### config.mk
export PLATFORM = asap7
export DESIGN_NAME = event_encoder_flat
export DESIGN_NICKNAME = d
export VERILOG_FILES = /design/src/rtl/event_encoder_pkg.sv /design/src/rtl/event_encoder_if.sv /design/src/rtl/event_encoder_sat_counter4.sv /design/src/rtl/event_encoder.sv /design/src/flat_wrapper.sv
export SDC_FILE = /design/constraint.sdc
export NUM_CORES = 1
export LEC_CHECK = 0
export BUFFER_PORTS_ARGS = -buffer_cell BUFx2_ASAP7_75t_R
export CAP_MARGIN = 25
export CELL_PAD_IN_SITES_DETAIL_PLACEMENT = 1
export CELL_PAD_IN_SITES_GLOBAL_PLACEMENT = 1
export CORE_MARGIN = 1
export CORE_UTILIZATION = 46
export CORNER = BC
export CTS_BUF_LIST = BUFx8_ASAP7_75t_R
export DETAILED_ROUTE_END_ITERATION = 12
export GPL_TIMING_DRIVEN = 0
export PLACE_DENSITY_LB_ADDON = 0.1
export SLEW_MARGIN = 10
export SYNTH_ARGS = -nofsm -noshare
export SYNTH_HDL_FRONTEND = slang
export SYNTH_SLANG_ARGS = --single-unit
### constraint.sdc
# times in ps, capacitances in fF
create_clock -name clk -period 172 [get_ports clk]
set_input_delay 34.4 -clock clk [delete_from_list [all_inputs] [get_ports clk]]
set_output_delay 34.4 -clock clk [all_outputs]
set_load 2 [all_outputs]
### src/rtl/event_encoder_pkg.sv
// Shared types for the event encoder and its downstream register stage:
// FSM state encoding and the 2-bit event code values.
package event_encoder_pkg;

   typedef enum logic [1:0] {
      IDLE  = 2'b00,
      QUAL  = 2'b01,
      HIGH  = 2'b10,
      CLEAR = 2'b11
   } state_e;

   localparam logic [1:0] NONE   = 2'b00;
   localparam logic [1:0] RISE   = 2'b01;
   localparam logic [1:0] FALL   = 2'b10;
   localparam logic [1:0] GLITCH = 2'b11;

endpackage

### src/rtl/event_encoder_if.sv
// Event encoder signal bundle: raw event and clear request in, code/status/drop count out.
interface event_encoder_if;
   logic       ev_in;
   logic       clr_req;
   logic [1:0] count;
   logic       status;
   logic [3:0] drop_cnt;

   modport master (
      output ev_in, clr_req,
      input  count, status, drop_cnt
   );

   modport slave (
      input  ev_in, clr_req,
      output count, status, drop_cnt
   );
endinterface

### src/rtl/event_encoder_sat_counter4.sv
// 4-bit incrementer that sticks at 15 instead of wrapping; synchronous clear wins over inc.
module sat_counter4 (
   input  logic       clk,
   input  logic       clr,
   input  logic       inc,
   output logic [3:0] cnt
);

   logic [3:0] cnt_q, cnt_d;

   // next count: clear, else saturating increment
   always_comb begin
      cnt_d = cnt_q;
      if (clr) begin
         cnt_d = 4'd0;
      end else if (inc && (cnt_q != 4'hF)) begin
         cnt_d = cnt_q + 4'd1;
      end
   end

   // count register
   always_ff @(posedge clk) begin
      cnt_q <= cnt_d;
   end

   assign cnt = cnt_q;

endmodule

### src/rtl/event_encoder.sv
// Qualifies ev_in edges into one-cycle event codes, with a clear window that
// suppresses events and counts rises dropped while it is open.
//
// state | meaning
// IDLE  | waiting for a rise of ev_in
// QUAL  | ev_in high, counting samples toward HOLD
// HIGH  | rise qualified, waiting for the fall
// CLEAR | clear in progress, status high, events discarded
module event_encoder
   import event_encoder_pkg::*;
#(
   parameter int unsigned HOLD    = 2,
   parameter int unsigned CLR_LEN = 1
) (
   input  logic          clk,
   input  logic          rst_n,
   event_encoder_if.slave bus
);

   localparam logic [3:0] HOLD_TC = 4'(HOLD);
   localparam logic [3:0] CLR_TC  = 4'(CLR_LEN);

   state_e     state_q, state_d;
   logic       ev_q, ev_d;
   logic [3:0] hold_q, hold_d;
   logic [3:0] clr_q, clr_d;
   logic [1:0] count_q, count_d;
   logic       status_q, status_d;
   logic       rise, fall, drop_inc;

   // next-state, hold/clear counters and registered outputs
   always_comb begin
      state_d  = state_q;
      hold_d   = hold_q;
      clr_d    = clr_q;
      count_d  = NONE;
      status_d = 1'b0;
      ev_d     = bus.ev_in;
      rise     = bus.ev_in & ~ev_q;
      fall     = ~bus.ev_in & ev_q;
      drop_inc = (state_q == CLEAR) && rise;

      if (bus.clr_req) begin
         // clear beats any event decided in this cycle; the event is lost
         state_d  = CLEAR;
         clr_d    = CLR_TC;
         hold_d   = 4'd0;
         status_d = 1'b1;
      end else begin
         unique case (state_q)
            IDLE: begin
               if (rise) begin
                  if (HOLD_TC == 4'd1) begin
                     state_d = HIGH;
                     count_d = RISE;
                  end else begin
                     state_d = QUAL;
                     hold_d  = 4'd1;
                  end
               end
            end
            QUAL: begin
               if (bus.ev_in) begin
                  if ((hold_q + 4'd1) == HOLD_TC) begin
                     state_d = HIGH;
                     count_d = RISE;
                     hold_d  = 4'd0;
                  end else begin
                     hold_d = hold_q + 4'd1;
                  end
               end else begin
                  state_d = IDLE;
                  count_d = GLITCH;
                  hold_d  = 4'd0;
               end
            end
            HIGH: begin
               if (fall) begin
                  state_d = IDLE;
                  count_d = FALL;
               end
            end
            CLEAR: begin
               // down-counter: terminal count 1 is the last cycle of the window
               if (clr_q <= 4'd1) begin
                  state_d = IDLE;
                  clr_d   = 4'd0;
               end else begin
                  clr_d    = clr_q - 4'd1;
                  status_d = 1'b1;
               end
            end
            default: state_d = IDLE;
         endcase
      end
   end

   // state and output registers with synchronous active-low reset
   always_ff @(posedge clk) begin
      if (!rst_n) begin
         state_q  <= IDLE;
         ev_q     <= 1'b0;
         hold_q   <= 4'd0;
         clr_q    <= 4'd0;
         count_q  <= NONE;
         status_q <= 1'b0;
      end else begin
         state_q  <= state_d;
         ev_q     <= ev_d;
         hold_q   <= hold_d;
         clr_q    <= clr_d;
         count_q  <= count_d;
         status_q <= status_d;
      end
   end

   sat_counter4 u_drop_cnt (
      .clk (clk),
      .clr (~rst_n),
      .inc (drop_inc),
      .cnt (bus.drop_cnt)
   );

   assign bus.count  = count_q;
   assign bus.status = status_q;

endmodule

### src/flat_wrapper.sv
// flat-port wrapper written by rule: the top's interface ports become plain ports
module event_encoder_flat import event_encoder_pkg::*;
#(
   parameter int unsigned HOLD    = 2,
   parameter int unsigned CLR_LEN = 1
)
  (clk, rst_n, bus_ev_in, bus_clr_req, bus_count, bus_status, bus_drop_cnt);
  event_encoder_if bus_i ();
  input  logic clk;
  input  logic rst_n;
  input wire logic [$bits(bus_i.ev_in)-1:0] bus_ev_in;
  input wire logic [$bits(bus_i.clr_req)-1:0] bus_clr_req;
  output wire logic [$bits(bus_i.count)-1:0] bus_count;
  output wire logic [$bits(bus_i.status)-1:0] bus_status;
  output wire logic [$bits(bus_i.drop_cnt)-1:0] bus_drop_cnt;
  assign bus_i.ev_in = bus_ev_in;
  assign bus_i.clr_req = bus_clr_req;
  assign bus_count = bus_i.count;
  assign bus_status = bus_i.status;
  assign bus_drop_cnt = bus_i.drop_cnt;
  event_encoder #(.HOLD(HOLD), .CLR_LEN(CLR_LEN)) u_core (.clk(clk), .rst_n(rst_n), .bus(bus_i));
endmodule
# Word-level counts from Yosys, hierarchy flattened
# Cells that the tools add are included.
word_totals:
  out_inout_bits: 7
  in_bits: 4
  register_bits: 18
classes:
  bitwise_logic: 5
  n_lt_le_gt_ge: 1
  reduce_logical: 8
  n_addsub: 3
  n_mux: 21
  n_eq_ne: 10
op_table:
  columns: ["operator", "count"]
  rows:
  - ["2-bit two-way mux", 8]
  - ["4-bit two-way mux", 4]
  - ["4-bit by 1-bit adder with 4-bit output (second input constant)", 2]
  - ["2-bit case mux with 4 select lines", 1]
  - ["4-bit case mux with 2 select lines", 1]
  - ["1-bit two-way mux", 6]
  - ["3-bit by 2-bit != test with 1-bit output (second input constant)", 2]
  - ["2-bit == test (second input constant)", 2]
  - ["4-bit by 2-bit == test with 1-bit output (second input constant)", 1]
  - ["4-bit by 1-bit less-or-equal comparator with 1-bit output (second input constant)", 1]
  - ["4-bit by 3-bit != test with 1-bit output (second input constant)", 1]
  - ["4-bit != test (second input constant)", 1]
  - ["2-bit case mux with 2 select lines", 1]
  - ["4-bit AND reduction", 1]
  - ["2-bit nonzero test", 2]
  - ["4-bit by 1-bit subtractor with 4-bit output (second input constant)", 1]
  - ["3-bit != test (second input constant)", 1]
  - ["1-bit inverter", 3]
  - ["1-bit AND", 2]
  - ["2-bit by 1-bit == test with 1-bit output (second input constant)", 1]
  - ["1-bit logical AND", 2]
  - ["2-bit zero test", 1]
  - ["2-bit by 1-bit != test with 1-bit output (second input constant)", 1]
  - ["2-bit AND reduction", 1]
  - ["2-bit OR reduction", 1]

# Longest topological paths before layout
# Gate-level depths: netlist of the first run.
depth:
  ltp_word: 6
  mapped_depth: 4
  mapped_depth_nobuf: 4

# Modules after synthesis
# A second synthesis of the first run with hierarchy kept.
hier_totals:
  cells_unflattened: 101
  area_unflattened_um2: 13.370
by_module_without_submodules:
  columns: ["mod", "cells_per_inst", "area_each_um2", "seq_area_each_um2", "instances"]
  rows:
  - ["event_encoder", 81, 10.643, 4.082, 1]
  - ["sat_counter4", 20, 2.726, 1.166, 1]

# Worst setup path before layout of the first run
# No wires, ideal clock.
synth_timing:
  path_type: "reg-to-reg"
  from: "register u_core.state_q[1]"
  to: "register u_core.u_drop_cnt.cnt_q[1] (netlist: u_core.u_drop_cnt.cnt[1])"
  required_time_ps: 161.9
  path_stages_with_launch: 5
  period_less_slack_ps: 142.8
  path_buffers: 0
  setup_slack_ps: 29.2
  arrival_ps: 132.7
  cell_sequence: "DFFHQNx1 > OR2x2 > OR3x2 > AO21x1 > OA211x2"
synth_via:
  elab_chain_len: 3
synth_rtl:
  columns: ["item", "line_no", "text"]
  rows:
  - ["start: declaration", "event_encoder.sv:23", "state_e state_q, state_d;"]
  - ["start signal: assignment", "event_encoder.sv:108", "state_q <= state_d;"]
  - ["2-bit == test", "event_encoder.sv:41", "drop_inc = (state_q == CLEAR) && rise;"]
  - ["1-bit logical AND", "event_encoder.sv:41", null]
  - ["1-bit logical AND", "event_encoder_sat_counter4.sv:16", "end else if (inc && (cnt_q != 4'hF)) begin"]
  - ["end signal: assignment", "event_encoder_sat_counter4.sv:23", "cnt_q <= cnt_d;"]
  - ["end: declaration", "event_encoder_sat_counter4.sv:9", "logic [3:0] cnt_q, cnt_d;"]
# Every way passes these cells.
# A chain may end at the register's enable or synchronous reset.

# Worst setup path in the final report of the first run
layout_timing:
  from: "register u_core.u_drop_cnt.cnt_q[1] (netlist: u_core.u_drop_cnt.cnt[1])"
  to: "output port bus_drop_cnt[1]"
layout_rtl:
  columns: ["item", "line_no", "text"]
  rows:
  - ["end: declaration", "flat_wrapper.sv:15", "output wire logic [$bits(bus_i.drop_cnt)-1:0] bus_drop_cnt;"]
# No word-level cell between the ends.

==> reports/results.md, run 1 <==
- finished, final reports clean — outcome
- 11 ps — clock-pin slew of the registers on the worst-case setup and hold paths
- 0.00867 V — Worst IR Drop VDD
- 210 — fill count
- 0 — Resized cells post-CTS
- 0.319 — share of cells above drive strength 1
- register to output pin — Worst Path Class, Setup
- 23600 nW/um2 — pwr/cell area
- 0.00903 uW — static power due to leakage
- 1 — H-tree level count
- 42.1 ps — Least-Margin Pin Slew
- 7.29 um — die extent in y
- u_core.clr_q[0] — worst min-delay path endpoint
- 0.858 — part of the cycle the worst path needs
- 0 — GR Overflow Total
- 2 — hold path depth
- 0 ps — Post-Route Setup TNS
- built — CTS tree
- 862 — routed via count
- output pin — nature of the critical path endpoint
- 2 — DR pass1 iterations
- 1.28 um — detailed-route wire length per cell
- u_core.state_q[1] — endpoint of the worst-slack reg-to-reg timing path
- 26.9 um2 — area of the placeable core
- 0 — final-report max-slew violation count
- no — unrepaired setup endpoints after global routing
- 0 — number of antenna repair diodes
- 6.55 um2 — footprint of the multi-input gates
- bus_clr_req — HP Start
- 26 ps — Reg2Reg Setup Slack
- buffers and inverters — CP delay by family, top
- 19 — Placement Rows
- 4 — Worst Reg2Reg Path Length in Cells
- 138 ps — required time at the endpoint of the critical path
- BUFx2 -> INVx1 -> BUFx2 — ordered list of cells on the worst path
- 0.0541 — overall global routing resource usage
- 3 — Buf+Inv Stages, Crit Path
- 0.479 — starting density of the core
- 35 ps — slowest stage delay, CP
- 1 — Yosys warning total
- 0 — count of endpoints failing setup in the final report
- 0.925 ps — Clock Skews
- 873 — vias in the first global route
- 0.408 — sequential share of the synthesized area
- 0 — number of buffers added to fix hold violations after cts
- 2 — maximum clock insertion buffer count
- 124 — total number of nets in the final design
- 5 — starting DRC count in detailed routing
- 148 ps — Tmin final
- 0 — Routed Antenna Nets
- 113 ps — crit path DAT
- 7.29 um — die span in x
- 363 uW — total power after layout
- 0 — post-CTS setup-driven buffer insertion count
- 5.49 — Vias per Instance
- 12.9 um2 — Post-Syn Area
- 11 — # IOs
- primary input to register — Tightest Hold Check Type
- register — nature of the critical path startpoint
- 5.25 um2 — register area
- 109 — Syn Nets
- 0.868 — relative max-transition margin
- 10 — Port-buffer cells
- 6780 MHz — top achievable clock speed
- 3 — number of clock buffers inserted by TritonCTS
- 201 um — Detailed Route WL
- 33 ps — clock insertion delay at the later pin of the skew report
- 0 — Residual DRC
- 18 — Yosys reg bits
- BUFx8 — clock root buffer master
- 355 um — global-route wire length before repair
- 0 — Max-Cap Viols
- 160 um — half-perimeter wire length after detailed placement
- u_core.hold_q[0] — startpoint of the most critical register-to-register path
- 7 — crit-path max FO
- 0.501 — final weighted congestion in routability-driven placement
- DFFHQNx1 — cell with the biggest individual delay on the critical path
- 105 — synthesized instance count
- INVx1, DFFHQNx1, BUFx2 — leading cell types in the layout, fill and taps excluded
- 0.574 — post-layout utilization of the core
- 0.123 um2 — average footprint of a synthesized cell
- 21 — number of unique standard cell types used by synthesis
- 0 — hold violation count in the final report
- 18 — CTS sink count
- 11 — largest net degree at the start of global routing
- 19.7% — area growth from synthesis to layout
- 53.1 um2 — Die Outline Area
- BUFx2 — library cell appearing most often on the critical path
==> flip-flops by register name (all words and copies together) (netlist names) <==
register,count
u_core.u_drop_cnt.cnt,4
u_core.hold_q,4
u_core.ev_q,1
u_core.clr_q,4
u_core.bus.count,2
u_core.state_q,2
u_core.bus.status,1
==> stage by stage <==
stage	hold slack, ps	instance area, um2	worst slack [ps]	instances
final	18.2	15.4	24.4	157
after global routing	17.4	15.4	20.0	157
after CTS	17.9	15.4	23.6	157
after detailed placement	39.2	14.7	21.5	153
after global placement	38.9	14.7	22.9	153
after floorplan	37.4	12.9	29.2	105
==> where the power goes <==
group	switching, uW	internal [uW]
sequential	3.93	162
clock	53.2	105
combinational	22.3	16.3
total	79.4	284
==> cells in the mapped netlist <==
cell,instances,share of area
OR3x1,6,0.041
AND3x1,2,0.014
NOR2x1,6,0.041
NAND2x1,6,0.041
OR2x2,3,0.020
BUFx2,4,0.023
OAI22x1,1,0.011
AND2x2,3,0.020
NAND3x1,1,0.012
NOR3x1,1,0.012
OAI21x1,3,0.027
INVx1,18,0.061
DFFHQNx1,18,0.41
OA211x2,6,0.054
OA21x2,6,0.048
OR3x2,1,0.0079
OR4x1,3,0.024
AO21x1,6,0.041
AOI21x1,6,0.054
AND3x2,1,0.0079
AND4x1,4,0.032
==> how the worst max path moves through the flow <==
| stage | start | end | slack, ps | depth (start not counted) |
|---|---|---|---|---|
| detailed placement | u_core.hold_q[0] | u_core.state_q[1] | 22 | 4 |
| finish | u_core.u_drop_cnt.cnt[1] | bus_drop_cnt[1] | 24 | 3 |
| global placement | u_core.hold_q[0] | u_core.state_q[1] | 23 | 4 |
| CTS | u_core.u_drop_cnt.cnt[1] | bus_drop_cnt[1] | 24 | 3 |
| floorplan | u_core.state_q[1] | u_core.u_drop_cnt.cnt[1] | 29 | 4 |
| global route | u_core.u_drop_cnt.cnt[1] | bus_drop_cnt[1] | 20 | 3 |
==> per-layer routing <==
metal	vias to the layer above	wire length, um	global-route usage
M1	381	-	-
M2	444	81	0.114
M3	28	97	0.105
M4	9	12	0.0195
M5	0	9	0.0282
M6	0	0	0
M7	-	0	0
==> cell families after synthesis <==
group / after synthesis / share of synthesized area
DFF: 18 / 0.408
AOI/OAI and AO/OA: 28 / 0.236
and+or+nand+nor: 37 / 0.273
buffers and inverters: 22 / 0.0838
==> layout make-up <==
type                    count  share of cell area
multi-input cells          65               0.425
repair buffers             10              0.0473
plain buffers               4              0.0189
clock buffers               4              0.0454
flip-flops and latches     18               0.341
inverters                  18              0.0511
well taps                  38              0.0719
==> worst reg2reg max path: cells and delay by family, from the launching register on <==
family | cells | stage delay, ps
flops | 1 | 50
simple gates | 1 | 34
compound gates | 2 | 32
buf+inv | 1 | 23
(Power assumes the default switching activity.)
==> run 2, diff against run 1 <==
--- a/config.mk
+++ b/config.mk
@@ -7,2 +7,3 @@
 export LEC_CHECK = 0
+export ABC_AREA = 1
 export BUFFER_PORTS_ARGS = -buffer_cell BUFx2_ASAP7_75t_R
@@ -12,3 +13,3 @@
 export CORE_MARGIN = 1
-export CORE_UTILIZATION = 46
+export CORE_UTILIZATION = 47
 export CORNER = BC
==> constraint.sdc (replaced) <==
# times in ps, capacitances in fF
create_clock -name clk -period 172 [get_ports clk]
set_input_delay 8.6 -clock clk [delete_from_list [all_inputs] [get_ports clk]]
set_output_delay 8.6 -clock clk [all_outputs]
set_load 2 [all_outputs]
==> run 2 against run 1 <==
- routed wire length grew 15%
- maximum frequency shrank 7.4%
- synthesized area grew 12%
- clock skew grew 0.52 ps
- first-iteration DRC count grew 40%
==> reports/results.md, run 2 <==
- 0.361 — proportion of power drawn by the clock network
- 0 — final-report max-slew violation count
- register — nature of the critical path endpoint
- 183 ps — crit path DAT
- DFFHQNx1 — cell with the biggest individual delay on the critical path
- 7.53 um — die span in x
- 6270 MHz — top achievable clock speed
- finished, final reports clean — outcome
- INVx1 — most common cell in the synthesized netlist
- 362 uW — total power after layout
- 0 — Routed Antenna Nets
- 10 — largest net degree at the start of global routing
- 18 — CTS sink count
- u_core.state_q[0] — startpoint of the most critical register-to-register path
- 174 — Final Non-Filler Cells
- INVx1 -> NAND2x1 -> NOR2x1 -> OAI21x1 -> INVx1 -> OAI21x1 -> NAND2x1 -> AOI21x1 — ordered list of cells on the worst path
- 3 — number of clock buffers inserted by TritonCTS
- 0 — count of endpoints failing setup in the final report
- 10 — Port-buffer cells
- INVx1, DFFHQNx1, NAND2x1, BUFx2 — leading cell types in the layout, fill and taps excluded
- 20 — Placement Rows
- 52 ps — slowest stage delay, CP
- 988 — vias in the first global route
- 0.365 — share of the synthesized area in the top cell type
- 159 ps — Tmin final
- rst_n — HP Start
- 0 — proportion of synthesized flip-flops having asynchronous set or reset
- 0.489 — starting density of the core
- 5.53 — Vias per Instance
- DFFHQNx1, NAND2x1, AOI21x1 — most area-consuming cells after synthesis
- 0.0552 — overall global routing resource usage
- 0.123 um2 — average footprint of a synthesized cell
- 0.859 — relative max-transition margin
- register to register — Worst Path Class, Setup
- 7 — starting DRC count in detailed routing
- built — CTS tree
- 0 — GR Overflow Total
- no — unrepaired setup endpoints after global routing
- 22 — number of unique standard cell types used by synthesis
- 5 — crit-path max FO
- 0 — number of antenna repair diodes
- 227 — fill count
- 29.5 um2 — area of the placeable core
- 2 — maximum clock insertion buffer count
- 100 um — length of routed wiring on M2
- register — nature of the critical path startpoint
- 18.8% — area growth from synthesis to layout
- 409 um — global-route wire length before repair
- 0 — Max-Cap Viols
- DFFHQNx1 — most frequently used flop master after synthesis
- 0 — Residual DRC
- 187 um — half-perimeter wire length after detailed placement
- 1.44 ps — Clock Skews
- 1 — H-tree level count
- DFFHQNx1 — cell taking the most area after synthesis
- 1.33 um — detailed-route wire length per cell
- INVx1 — most frequent standard cell in the layout excluding fill and tap cells
- 8 um — detailed-routed wire length on M4
- 167 — # placed instances
- 0.0100 uW — static power due to leakage
- 45.0 ps — Least-Margin Pin Slew
- INVx1, DFFHQNx1, NAND2x1 — Commonest cells post-synth
- 232 um — Detailed Route WL
- 0.259 — switching power as a share of total power
- 0.469 — sequential cell fraction of total power
- 2 — DR pass1 iterations
- 0.927 — part of the cycle the worst path needs
- 11 ps — clock-pin slew of the registers on the worst-case setup and hold paths
- 56.7 um2 — Die Outline Area
- 0.0108 V — Worst IR Drop VDD
- 115 um — M3 layer wire length in the routed design
- 0.489 — final weighted congestion in routability-driven placement
- 21200 nW/um2 — pwr/cell area
- 117 — synthesized instance count
- 195 ps — required time at the endpoint of the critical path
- u_core.state_q[0] — CP Launch Point
- 93.7 uW — net switching power
- 0.170 — portion of total power attributed to combinational logic
- 0 — hold violation count in the final report
- 1 — Yosys warning total
- 962 — routed via count
- 7.53 um — die extent in y
- 121 — Syn Nets
- 14.4 um2 — Post-Syn Area
- 18 — Yosys reg bits
- BUFx8 — clock root buffer master
- 0.365 — sequential share of the synthesized area
- 34 ps — clock insertion delay at the later pin of the skew report
- 140 — total number of nets in the final design
- 0 ps — Post-Route Setup TNS
- 11 — # IOs
- primary input to register — Tightest Hold Check Type
- 268 uW — internal power
- 0.313 — share of cells above drive strength 1
## run 2: kinds of logic after synthesis
| kind of cell | after synthesis | share of synthesized area |
|---|---|---|
| AND/OR/NAND/NOR | 35 | 0.246 |
| AO/OA/AOI/OAI | 35 | 0.274 |
| XOR/XNOR | 2 | 0.0223 |
| flip-flops | 18 | 0.365 |
| buffers and inverters | 27 | 0.0932 |
## run 2: final cells by class
cell class              count  area [um2]  area share
well taps                  40        1.17      0.0682
clock buffers               3       0.525      0.0307
flip-flops and latches     18        5.25       0.307
inverters                  26        1.20      0.0699
repair buffers             14        1.02      0.0597
multi-input cells          72        7.80       0.456
plain buffers               1       0.146     0.00853
## run 2: power groups by stage
stage | Sequential [uW] | Combinational [uW] | Clock (uW)
floorplan | 174 | 51.2 | 0
global placement | 174 | 58.9 | 0
detailed placement | 174 | 59.9 | 0
CTS | 170 | 61.9 | 132
global route | 170 | 64.6 | 136
finish | 170 | 61.4 | 131
## run 2: final timing paths
check	depth (start not counted)	slack, ps	endpoint
setup / recovery	8	13	u_core.state_q[1]
hold reg to reg	2	49	u_core.clr_q[1]
setup reg to reg	8	13	u_core.state_q[1]
hold / removal	3	3	u_core.u_drop_cnt.cnt[3]
## run 2: critical path: cells and delay by family (launching register included)
family,cells,cell delay (ps)
flip-flops,1,52
buffers and inverters,2,26
AND/OR/NAND/NOR,3,40
AO/OA/AOI/OAI,3,30
## run 2: stage by stage
step,util,setup WS [ps],hold slack (ps),area (um2)
floorplan,-,22.3,8.83,14.4
global placement,0.553,15.0,26.4,16.3
detailed placement,0.553,13.3,26.6,16.3
CTS,0.581,12.8,2.54,17.1
global route,0.581,6.00,3.28,17.1
finish,0.581,12.6,2.56,17.1
## run 2: per-layer routing
metal	up-vias	global-route usage	share of wire
M7	-	0	0
M6	0	0	0
M5	0	0.0264	0.030
M4	10	0.0173	0.034
M3	22	0.113	0.50
M2	521	0.114	0.43
M1	409	-	-
## run 2: what timing repair did
item | CTS | global route
hold endpoints to repair | 5 | 0
setup buffers | 0 | 0
gates resized for setup | 0 | 0
hold buffers | 4 | 0
==> run 3, diff against run 2 <==
Settings changed: PLACE_DENSITY_LB_ADDON 0.1 to 0.2.
==> run 3 against run 2 <==
- core utilization increased by 0.35 points
- via count decreased by 1.5%
- sequential cell count unchanged
- non-clock buffer count decreased by 1
- maximum frequency increased by 0.46%
- largest power group unchanged
- highest routed layer unchanged
==> reports/results.md, run 3 (synthesized netlist as in run 2, its figures left out) <==
- register — nature of the critical path endpoint
- 3 — hold path depth
- 12 um — detailed-routed wire length on M4
- 422 um — global-route wire length before repair
- 13 ps — Reg2Reg Setup Slack
- 3 — number of clock buffers inserted by TritonCTS
- 219 — fill count
- 34 ps — clock insertion delay at the later pin of the skew report
- 0.923 — part of the cycle the worst path needs
- 2 — maximum clock insertion buffer count
- 18 — CTS sink count
- no — unrepaired setup endpoints after global routing
- 0 — Max-Cap Viols
- 8 — Worst Reg2Reg Path Length in Cells
- 11 — largest net degree at the start of global routing
- finished, final reports clean — outcome
- 22700 nW/um2 — pwr/cell area
- u_core.state_q[1] — endpoint of the worst-slack reg-to-reg timing path
- 0 — hold violation count in the final report
- 94 um — length of routed wiring on M2
- 0.489 — starting density of the core
- 0.0583 — overall global routing resource usage
- 10 — Port-buffer cells
- 1.11 ps — Clock Skews
- 0.250 — switching power as a share of total power
- u_core.state_q[0] — CP Launch Point
- 129 um — M3 layer wire length in the routed design
- 20 — Placement Rows
- INVx1 — most frequent standard cell in the layout excluding fill and tap cells
- 0 — post-CTS setup-driven buffer insertion count
- 0 — count of endpoints failing setup in the final report
- 0.584 — post-layout utilization of the core
- 0 — Routed Antenna Nets
- primary input to register — Tightest Hold Check Type
- 5.45 — Vias per Instance
- 139 — total number of nets in the final design
- 5 — crit-path max FO
- 44.9 ps — Least-Margin Pin Slew
- 6300 MHz — top achievable clock speed
- 1.40 um — detailed-route wire length per cell
- 12.6 ps — worst slack at placement
- 0.860 — relative max-transition margin
- u_core.state_q[0] — startpoint of the most critical register-to-register path
- 7.53 um — die extent in y
- 1 — H-tree level count
- 183 ps — crit path DAT
- 0 — GR Overflow Total
- 19.6% — area growth from synthesis to layout
- 0.0118 V — Worst IR Drop VDD
- 0.0101 uW — static power due to leakage
- 167 — # placed instances
- 0.313 — share of cells above drive strength 1
- 97.9 uW — net switching power
- 1005 — vias in the first global route
- 11 — # IOs
- 29.5 um2 — area of the placeable core
- 0 — final-report max-slew violation count
- 0 — number of antenna repair diodes
- 0.433 — sequential cell fraction of total power
- 56.7 um2 — Die Outline Area
- built — CTS tree
- 244 um — Detailed Route WL
- 11 ps — clock-pin slew of the registers on the worst-case setup and hold paths
- register to register — Worst Path Class, Setup
- 293 uW — internal power
- 196 ps — required time at the endpoint of the critical path
- 7.53 um — die span in x
- BUFx8 — clock root buffer master
- 13.3 ps — minimum setup slack in the final design
- INVx1, DFFHQNx1, NAND2x1 — leading cell types in the layout, fill and taps excluded
- 0 — Residual DRC
- 0 ps — Post-Route Setup TNS
- register — nature of the critical path startpoint
- 194 um — half-perimeter wire length after detailed placement
- 3 — DR pass1 iterations
- 0.157 — portion of total power attributed to combinational logic
- 159 ps — Tmin final
- 7 — starting DRC count in detailed routing
- 0.478 — final weighted congestion in routability-driven placement
- u_core.state_q[1] — Critical Path End
- 0.410 — proportion of power drawn by the clock network
- 174 — Final Non-Filler Cells
- 948 — routed via count
run 3: repair_timing:
action | in CTS | in global routing
hold buffers | 3 | 0
endpoints found under the setup margin | 0 | 0
gates resized for setup | 0 | 0
endpoints found under the hold margin | 5 | 0
run 3: worst min path at each step:
stage / slack [ps] / from / to
after global routing: 2 / rst_n / u_core.u_drop_cnt.cnt[3]
after floorplan: 9 / rst_n / u_core.bus.status
after CTS: 1 / rst_n / u_core.u_drop_cnt.cnt[3]
after detailed placement: 26 / rst_n / u_core.u_drop_cnt.cnt[3]
after global placement: 26 / rst_n / u_core.u_drop_cnt.cnt[3]
final: 2 / rst_n / u_core.u_drop_cnt.cnt[3]
run 3: layout make-up:
| cell class | instances | area [um2] | area share |
|---|---|---|---|
| clock buffer | 4 | 0.700 | 0.0407 |
| buffer | 1 | 0.146 | 0.00847 |
| sequential | 18 | 5.25 | 0.305 |
| multi-input combinational | 72 | 7.80 | 0.453 |
| timing repair buffer | 13 | 0.948 | 0.0551 |
| tap | 40 | 1.17 | 0.0678 |
| inverter | 26 | 1.20 | 0.0695 |
run 3: through the flow:
stage               hold WS (ps)  area, um2  total power (uW)
finish                      2.01       17.2               391
floorplan                   8.83       14.4               225
CTS                         1.48       17.2               394
detailed placement          26.3       16.3               234
global placement            26.5       16.3               233
global route                2.36       17.2               401
run 3: worst max-delay path: stages, from the launching register on:
cell and delay (ps):
DFFHQNx1 52, INVx1 16, NAND2x1 17, NOR2x1 14
OAI21x1 11, INVx1 10, OAI21x1 11, NAND2x1 8
AOI21x1 9
run 3: metal layers:
| metal | vias up | global-route usage | share of wire |
|---|---|---|---|
| M1 | 408 | - | - |
| M2 | 500 | 0.111 | 0.39 |
| M3 | 30 | 0.128 | 0.53 |
| M4 | 10 | 0.0173 | 0.049 |
| M5 | 0 | 0.0257 | 0.029 |
| M6 | 0 | 0 | 0 |
| M7 | - | 0 | 0 |
run 3: power groups by stage:
stage	combinational, uW	clock, uW	sequential [uW]
floorplan	51.2	0	174
global placement	58.8	0	174
detailed placement	60.0	0	174
CTS	61.8	162	170
global route	64.3	167	170
finish	61.3	161	170
